`config.mk`:
```
export PLATFORM = asap7
export DESIGN_NAME = memory_writeback
export DESIGN_NICKNAME = d
export VERILOG_FILES = /design/src/rtl/memory_writeback.sv
export SDC_FILE = /design/constraint.sdc
export NUM_CORES = 1
export LEC_CHECK = 0
export ABC_AREA = 1
export BUFFER_PORTS_ARGS = -buffer_cell BUFx2_ASAP7_75t_R
export CORE_MARGIN = 0.5
export CORE_UTILIZATION = 45
export CORNER = BC
export DETAILED_ROUTE_END_ITERATION = 7
export HOLD_SLACK_MARGIN = 3.0
export PLACE_DENSITY = 0.8
export SLEW_MARGIN = 20
export SYNTH_ARGS = -nofsm -noshare
export SYNTH_HDL_FRONTEND = slang
export SYNTH_SLANG_ARGS = --single-unit
```
`constraint.sdc`:
```
# times in ps, capacitances in fF
create_clock -name clk -period 160 [get_ports clk]
set_input_delay 0 -clock clk [delete_from_list [all_inputs] [get_ports clk]]
set_output_delay 0 -clock clk [all_outputs]
set_load 1 [all_outputs]
```
`src/rtl/memory_writeback.sv`:
```
// memory_writeback: memory access over a req/ready/rvalid handshake plus registered writeback bundle
module memory_writeback (
  input  logic        clk,
  input  logic        rst,
  input  logic [31:0] ALU_out_reg,
  input  logic [31:0] PC_addr_Execute,
  input  logic [31:0] Inst_Execute,
  input  logic [31:0] Store_Data,
  output logic        Mem_req,
  output logic [31:0] Mem_addr,
  output logic [3:0]  Mem_we,
  output logic [31:0] Mem_wdata,
  input  logic        Mem_ready,
  input  logic        Mem_rvalid,
  input  logic [31:0] Mem_rdata,
  output logic        Stall,
  output logic        RegWEn,
  output logic [4:0]  Rd,
  output logic [31:0] Data_WB,
  output logic [31:0] Inst_Memory
);
  typedef enum logic {IDLE, WAIT} state_t;
  state_t state_q, state_d;
  logic regwen_q, regwen_d;
  logic [4:0] rd_q, rd_d;
  logic [31:0] data_wb_q, data_wb_d, inst_mem_q, inst_mem_d;
  logic [6:0] opc;
  logic [2:0] f3;
  logic [1:0] off;
  logic is_load, is_store, wb_en, is_jump;
  logic [7:0] ld_byte;
  logic [15:0] ld_half;
  logic [31:0] ld_data;
  assign opc = Inst_Execute[6:0];
  assign f3 = Inst_Execute[14:12];
  assign off = ALU_out_reg[1:0];
  assign is_load = opc == 7'b0000011;
  assign is_store = opc == 7'b0100011;
  assign is_jump = opc == 7'b1101111 || opc == 7'b1100111;
  assign wb_en = Inst_Execute[11:7] != 5'd0 && (is_load || is_jump || opc == 7'b0110111 ||
                 opc == 7'b0010111 || opc == 7'b0110011 || opc == 7'b0010011);
  assign Mem_req = state_q == IDLE && (is_load || is_store);
  assign Mem_addr = {ALU_out_reg[31:2], 2'b00};
  assign RegWEn = regwen_q;
  assign Rd = rd_q;
  assign Data_WB = data_wb_q;
  assign Inst_Memory = inst_mem_q;
  always_comb begin
    Mem_we = !is_store ? 4'b0000 :
             f3 == 3'b000 ? 4'b0001 << off :
             f3 == 3'b001 ? 4'b0011 << {off[1], 1'b0} :
             f3 == 3'b010 ? 4'b1111 : 4'b0000;
    Mem_wdata = f3 == 3'b000 ? {4{Store_Data[7:0]}} :
                f3 == 3'b001 ? {2{Store_Data[15:0]}} : Store_Data;
    ld_byte = Mem_rdata[{off, 3'b000} +: 8];
    ld_half = off[1] ? Mem_rdata[31:16] : Mem_rdata[15:0];
    ld_data = f3 == 3'b000 ? {{24{ld_byte[7]}}, ld_byte} :
              f3 == 3'b100 ? {24'd0, ld_byte} :
              f3 == 3'b001 ? {{16{ld_half[15]}}, ld_half} :
              f3 == 3'b101 ? {16'd0, ld_half} : Mem_rdata;
    // In WAIT the load is still presented because upstream is frozen
    Stall = state_q == WAIT ? !Mem_rvalid : (is_load || (is_store && !Mem_ready));
    state_d = state_q == WAIT ? (Mem_rvalid ? IDLE : WAIT) :
              (is_load && Mem_ready ? WAIT : IDLE);
    regwen_d = Stall ? 1'b0 : wb_en;
    inst_mem_d = Stall ? 32'h00000013 : Inst_Execute;
    rd_d = Stall ? rd_q : Inst_Execute[11:7];
    data_wb_d = Stall ? data_wb_q : is_load ? ld_data :
                is_jump ? PC_addr_Execute + 32'd4 : ALU_out_reg;
  end
  always_ff @(posedge clk) begin
    if (rst) begin
      state_q <= IDLE;
      regwen_q <= 1'b0;
      rd_q <= 5'd0;
      data_wb_q <= 32'd0;
      inst_mem_q <= 32'h00000013;
    end else begin
      state_q <= state_d;
      regwen_q <= regwen_d;
      rd_q <= rd_d;
      data_wb_q <= data_wb_d;
      inst_mem_q <= inst_mem_d;
    end
  end
endmodule
```
==> results of run 1 <==
[cells in the final DEF (no fill, tap or decap), types with 6 or more instances in the layout]
cell and n:
AND2x2 21, BUFx3 58, NOR2x2 7, INVx1 113, AO22x1 15, BUFx4 9, NOR2x1 67, AND3x1 44
AOI21x1 54, DFFHQNx1 71, XNOR2x2 9, NAND2x2 26, AO21x1 68, BUFx6f 25, NAND2x1 85, BUFx2 624
OAI21x1 62, OA21x2 32, XOR2x2 6, AO221x1 8
[synthesized netlist by cell type, drive strengths merged]
library cell  count  area (um2)
AND2             21        1.84
AND3             44        3.85
AO21             68        5.95
AO22             15        1.97
AO221             8        1.17
AOI21            54        6.30
AOI211            3       0.525
AOI221            1       0.204
BUF              74        5.57
DFFHQN           71        20.7
INV             116        5.09
NAND2           111        9.83
NAND3             2       0.321
NOR2             74        6.59
NOR3              3       0.481
OA21             32        3.27
OA22              1       0.146
OAI21            62        7.23
OR3               2       0.175
OR5               3       0.350
TIELO             1      0.0437
XNOR2             9        1.44
XOR2              6       0.962
[layout make-up]
type                    instances  area (um2)
inverters                     116        5.16
well taps                     100        2.92
tie cells                       2      0.0875
fillers                       823        42.4
clock buffers                  11        1.79
repair buffers                711        55.1
flip-flops and latches         71        20.7
multi-input cells             519        54.3
clock inverters                 5        1.22
[metrics by stage]
stage | utilization (%) | setup WS [ps] | hold slack (ps) | TNS, ps | cell area [um2]
after floorplan | - | -9.43 | 0.00838 | -154 | 84.4
after global placement | 60.5 | -10.1 | 12.7 | -246 | 111
after detailed placement | 60.5 | -13.1 | 12.8 | -348 | 111
after CTS | 73.1 | -17.3 | -17.2 | -375 | 134
after global routing | 76.9 | -26.2 | 3.64 | -753 | 141
final | 76.9 | -21.0 | 3.90 | -536 | 141
[worst register-to-register path, delay by kind of cell, from the launching register on]
family	cells	stage delay, ps
flip-flops	1	43
AO/OA/AOI/OAI	2	20
AND/OR/NAND/NOR	3	47
buffers and inverters	4	64
[report_power, final]
| group | switching [mW] | internal, mW |
|---|---|---|
| logic | 0.351 | 0.432 |
| clock network | 0.315 | 0.332 |
| registers | 0.0133 | 0.694 |
| total | 0.680 | 1.46 |
[cell families after synthesis]
kind of cell              synth area share [%]
and+or+nand+nor                           27.9
AOI/OAI and AO/OA                         31.9
buffers and inverters                     12.7
DFF                                       24.6
xor gates and xnor gates                  2.86
other                                   0.0521
[layer usage]
metal / vias up / part of all wire (%)
M7: - / 0
M6: 0 / 0
M5: 0 / 4.6
M4: 211 / 13
M3: 918 / 53
M2: 4875 / 29
M1: 3792 / -
[state kept, by name, indices dropped and copies added (netlist names)]
name         count
Inst_Memory     32
state_q          1
Rd               5
RegWEn           1
Data_WB         32
[worst max path at each step]
stage | from | end | depth (start not counted) | slack [ps]
2_1_floorplan | state_q$_SDFF_PP0_ | Data_WB[16]$_SDFFE_PP0N_ | 8 | -9
3_3_place_gp | state_q$_SDFF_PP0_ | Data_WB[20]$_SDFFE_PP0N_ | 7 | -10
3_5_place_dp | state_q$_SDFF_PP0_ | Data_WB[12]$_SDFFE_PP0N_ | 7 | -13
4_1_cts | state_q$_SDFF_PP0_ | Stall | 7 | -17
5_1_grt | state_q$_SDFF_PP0_ | Data_WB[24]$_SDFFE_PP0N_ | 9 | -26
6_report | state_q$_SDFF_PP0_ | Data_WB[24]$_SDFFE_PP0N_ | 9 | -21
[what timing repair did]
action / 4_1_cts / 5_1_grt
hold buffers: 244 / 80
pin swaps: 7 / 10
setup endpoints to repair: 38 / 46
gates resized for setup: 38 / 18
hold endpoints to repair: 70 / 35
gates cloned: 2 / 1
setup buffers: 5 / 2
==> out/qor.txt, run 1 <==
=====================================================================================
Outcome ................................................................ finished with violations
Violations in the final reports ........................................ setup timing
Worst r2r src .......................................................... state_q$_SDFF_PP0_
Area Growth Syn to Fin .................................................        68.2%
Global-route track usage on M4 .........................................        4.57%
DR iter-0 viols ........................................................          125
Total buffers and inverters traversed by the critical path .............            4
Final number of setup-violating endpoints ..............................           45
Die Outline Area .......................................................      215 um2
N_diodes ...............................................................            0
Final ANT Viol Nets ....................................................            0
Power density relative to cell area .................................... 15,100 nW/um2
Number of warning messages in the yosys log ............................            1
Deepest level of the CTS H-tree ........................................            3
Setup skew after layout ................................................      1.96 ps
DRC errors left ........................................................            0
GRT Total Usage ........................................................        15.8%
GRT M3 Usage ...........................................................        34.3%
Slew HR ................................................................        75.8%
Peak per-stage delay on the critical path ..............................        43 ps
M3 layer wire length in the routed design ..............................      1600 um
Final non-filler cell total ............................................        1,535
Largest delay contributor family on the critical path .................. buffers and inverters
Share of cells above drive strength 1 ..................................        58.0%
Period Utilization, post-route .........................................         113%
Total core area ........................................................      184 um2
Initial core utilization ...............................................        45.7%
Net count, final .......................................................        1,594
Synthesized area .......................................................     84.0 um2
Worst Hold End ......................................................... Data_WB[20]$_SDFFE_PP0N_
GR Layer Usage M2 ......................................................        33.0%
Number of global-route vias before repair ..............................        8,948
Synth unique cells .....................................................           29
Pre-Repair DR Iteration Count ..........................................            4
Average footprint of a synthesized cell ................................    0.108 um2
Slowest cell on the critical path ......................................     DFFHQNx1
M2 wire length .........................................................       888 um
Arrival time of data at the critical path endpoint .....................       222 ps
Congestion Overflow GR .................................................            0
Startpoint type of the worst setup path ................................         flop
Cell count after synthesis .............................................          781
Clock-pin slew of the registers on the worst-case setup and hold paths .        21 ps
Clock latency on the worst-skew pair ...................................        48 ps
Slack of the critical path .............................................     -21.0 ps
Min Clock Period, post-route ...........................................       181 ps
Clock tree from TritonCTS ..............................................        built
Start point of the worst hold path ..................................... Mem_rdata[20]
Top Usage Layer GRT ....................................................           M3
Number of buffers created by CTS .......................................            9
Wire length of the first global-routing pass ...........................      4280 um
Worst Setup End Kind ...................................................         flop
Largest voltage drop on the vdd net ....................................      7430 uV
M4 wire length .........................................................       406 um
Die width ..............................................................      14.7 um
Root buffer selected by CTS ............................................        BUFx4
Maximum number of pins on one net before global-route repair ...........           25
Fraction of the yosys area taken by sequential cells ...................        24.6%
Worst setup path class .................................................      reg2reg
Aggregate routed wire length ...........................................      3030 um
Total of buffers placed on input and output ports ......................          301
Slew at the pin closest to its max-slew limit ..........................      77.4 ps
Last weighted congestion value of the routability-driven placer ........        0.598
Power consumption ......................................................      2.14 mW
Logic depth of the worst register-to-register path .....................            9
CP required ............................................................       201 ps
Leakage dissipation ....................................................      89.3 nW
Number of vias after detailed routing ..................................        9,796
Worst-case register-to-register setup slack ............................       -21 ps
Buffers from clock root to sink, at most ...............................            2
Crit Reg-Reg Endpoint .................................................. Data_WB[24]$_SDFFE_PP0N_
Crit path max fanout ...................................................            7
RSZ-0062 raised after global routing ...................................          yes
Number of core rows ....................................................           50
Slew Viols, Final ......................................................            0
Height of the chip .....................................................      14.7 um
Sink count of the clock tree ...........................................           71
Cell Count Post-Placement ..............................................        1,186
Final routed wire length divided by cell count .........................      1.98 um
Number of placed I/O pins ..............................................          304
Hold Fails Final Rpt ...................................................            0
Cell-by-cell trace of the critical path ................................ INVx1 > NOR3x1 > AOI21x1 > BUFx3 > BUFx4f > NOR2x2 > BUFx6f > NAND2x1 > OAI21x1
Type of the most critical hold path ....................................       in2reg
Detail Placement HPWL ..................................................      2060 um
Highest Clock Rate .....................................................     5520 MHz
Worst hold path stage count ............................................            6
Seq cells post-synth ...................................................           71
Avg Vias per Cell ......................................................         6.38
Count of maximum capacitance violations ................................            0
=====================================================================================
No activity file was read; power rests on OpenSTA's default activity.
==> run 2: changes to the inputs <==
==> constraint.sdc (replaced) <==
# times in ps, capacitances in fF
create_clock -name clk -period 160 [get_ports clk]
set_input_delay 32 -clock clk [delete_from_list [all_inputs] [get_ports clk]]
set_output_delay 32 -clock clk [all_outputs]
set_load 1 [all_outputs]
==> run 2 against run 1 <==
Effect of this change: the run still ends with setup timing unresolved; sequential share of layout area is 1.5 points higher; clock power is 20% lower; combinational power is 13% lower; final cell count is 14% lower; critical path type unchanged; highest routed layer unchanged.
==> out/qor.txt, run 2 (synthesis gave the netlist of run 1 again) <==
=====================================================================================
Startpoint type of the worst setup path ................................         flop
Leakage dissipation ....................................................      86.4 nW
Area Growth Syn to Fin .................................................        53.0%
Crit path max fanout ...................................................            7
Clock tree from TritonCTS ..............................................        built
Violations in the final reports ........................................ setup timing
Power consumption ......................................................      1.91 mW
Number of vias after detailed routing ..................................        8,709
Power density relative to cell area .................................... 14,800 nW/um2
Clock latency on the worst-skew pair ...................................        47 ps
Worst Setup End Kind ...................................................         flop
DRC errors left ........................................................            0
Worst r2r src .......................................................... state_q$_SDFF_PP0_
Clock-pin slew of the registers on the worst-case setup and hold paths .        18 ps
Final ANT Viol Nets ....................................................            0
N_diodes ...............................................................            0
Crit Reg-Reg Endpoint .................................................. Data_WB[7]$_SDFFE_PP0N_
Total core area ........................................................      184 um2
Type of the most critical hold path ....................................       in2reg
Root buffer selected by CTS ............................................        BUFx4
Total of buffers placed on input and output ports ......................          301
Last weighted congestion value of the routability-driven placer ........        0.583
Congestion Overflow GR .................................................            0
Placed inst area .......................................................      117 um2
GRT Total Usage ........................................................        14.7%
Number of placed I/O pins ..............................................          304
Initial core utilization ...............................................        45.7%
Min Clock Period, post-route ...........................................       182 ps
Start point of the worst hold path ..................................... Inst_Execute[16]
Avg Vias per Cell ......................................................         6.61
Slack of the critical path .............................................     -22.5 ps
Worst-case register-to-register setup slack ............................       -22 ps
Highest Clock Rate .....................................................     5480 MHz
Worst Hold End ......................................................... Inst_Memory[16]$_SDFF_PP0_
Top library cells by usage in the layout, fill and taps aside .......... BUFx2, BUFx3, INVx1
Net count, final .......................................................        1,376
Footprint of the multi-input gates .....................................     55.6 um2
Wire length of the first global-routing pass ...........................      3940 um
Number of core rows ....................................................           50
Setup skew after layout ................................................      1.76 ps
Die width ..............................................................      14.7 um
RSZ-0062 raised after global routing ...................................          yes
DR iter-0 viols ........................................................           93
Worst setup path class .................................................      reg2reg
Period Utilization, post-route .........................................         114%
Outcome ................................................................ finished with violations
Final number of setup-violating endpoints ..............................           59
Pre-Repair DR Iteration Count ..........................................            4
Hold Fails Final Rpt ...................................................            0
Height of the chip .....................................................      14.7 um
Logic depth of the worst register-to-register path .....................            9
Die Outline Area .......................................................      215 um2
Buffers from clock root to sink, at most ...............................            2
Sink count of the clock tree ...........................................           71
Number of global-route vias before repair ..............................        8,261
Largest voltage drop on the vdd net ....................................      6320 uV
Slew HR ................................................................        84.7%
Number of buffers created by CTS .......................................            9
Slew Viols, Final ......................................................            0
Aggregate routed wire length ...........................................      2640 um
Slew at the pin closest to its max-slew limit ..........................      48.9 ps
Share of cells above drive strength 1 ..................................        53.1%
Post-Place Setup Slack .................................................     -39.6 ps
Detail Placement HPWL ..................................................      2140 um
Final routed wire length divided by cell count .........................      2.00 um
CP required ............................................................       199 ps
Fillers ................................................................          957
Worst hold path stage count ............................................            3
Minimum hold slack .....................................................      5.54 ps
Maximum number of pins on one net before global-route repair ...........           25
Arrival time of data at the critical path endpoint .....................       222 ps
Most frequent standard cell in the layout excluding fill and tap cells .        BUFx2
Deepest level of the CTS H-tree ........................................            3
Count of maximum capacitance violations ................................            0
Final design instance area without fill ................................      129 um2
Register Area ..........................................................     20.7 um2
=====================================================================================
==> run 2: per-stage QoR <==
stage          cells  TNS [ps]  utilization, %
2_1_floorplan    782      -630               -
3_3_place_gp    1245     -2178            63.6
3_5_place_dp    1245     -2488            63.6
4_1_cts         1302      -607            68.6
5_1_grt         1317     -1127            70.0
6_report        1317      -731            70.0
==> run 2: worst max path at each step <==
stage	cells past startpoint	startpoint	end	slack, ps
3_5_place_dp	10	Inst_Execute[4]	Data_WB[28]$_SDFFE_PP0N_	-40
5_1_grt	5	state_q$_SDFF_PP0_	Stall	-30
2_1_floorplan	8	Inst_Execute[13]	Data_WB[21]$_SDFFE_PP0N_	-34
6_report	9	state_q$_SDFF_PP0_	Data_WB[7]$_SDFFE_PP0N_	-22
4_1_cts	5	state_q$_SDFF_PP0_	Stall	-24
3_3_place_gp	10	Inst_Execute[6]	Data_WB[27]$_SDFFE_PP0N_	-34
==> run 2: what timing repair did <==
| item | 4_1_cts | 5_1_grt |
|---|---|---|
| endpoints found under the hold margin | 25 | 10 |
| setup buffers | 14 | 4 |
| pin swaps | 30 | 12 |
| gates resized for setup | 98 | 25 |
| endpoints found under the setup margin | 79 | 76 |
| hold buffers | 25 | 10 |
| gates cloned | 5 | 2 |
==> run 2: metal layers <==
metal | wire length (um) | GRT usage, % | up-vias
M3 | 1270 | 29.9 | 769
M5 | 144 | 4.22 | 0
M7 | 0 | 0 | -
M6 | 0 | 0 | 0
M4 | 346 | 4.72 | 198
M2 | 872 | 32.8 | 4386
M1 | - | - | 3356
==> run 2: final cells by class <==
| cell class | count | area share, % |
|---|---|---|
| multi-input combinational | 519 | 43.3 |
| timing repair buffer | 493 | 32.4 |
| sequential | 71 | 16.1 |
| inverter | 116 | 4.25 |
| tap | 100 | 2.27 |
| clock buffer | 13 | 1.26 |
| clock inverter | 3 | 0.363 |
| tie | 2 | 0.0681 |
==> run 2: power breakdown <==
part / internal (mW) / switching (mW) / leakage [nW]
Clock: 0.260 / 0.256 / 1.51
Sequential: 0.696 / 0.0128 / 11.3
Combinational: 0.362 / 0.321 / 73.6
Total: 1.32 / 0.590 / 86.4
==> run 2: critical path, stage by stage (launching register included) <==
cell	delay (ps)
DFFHQNx1	41
INVx1	10
NOR3x1	14
AOI21x1	14
BUFx3	20
BUFx6f	14
NOR2x2	15
BUFx6f	20
NAND2x2	8
NAND2x1	8
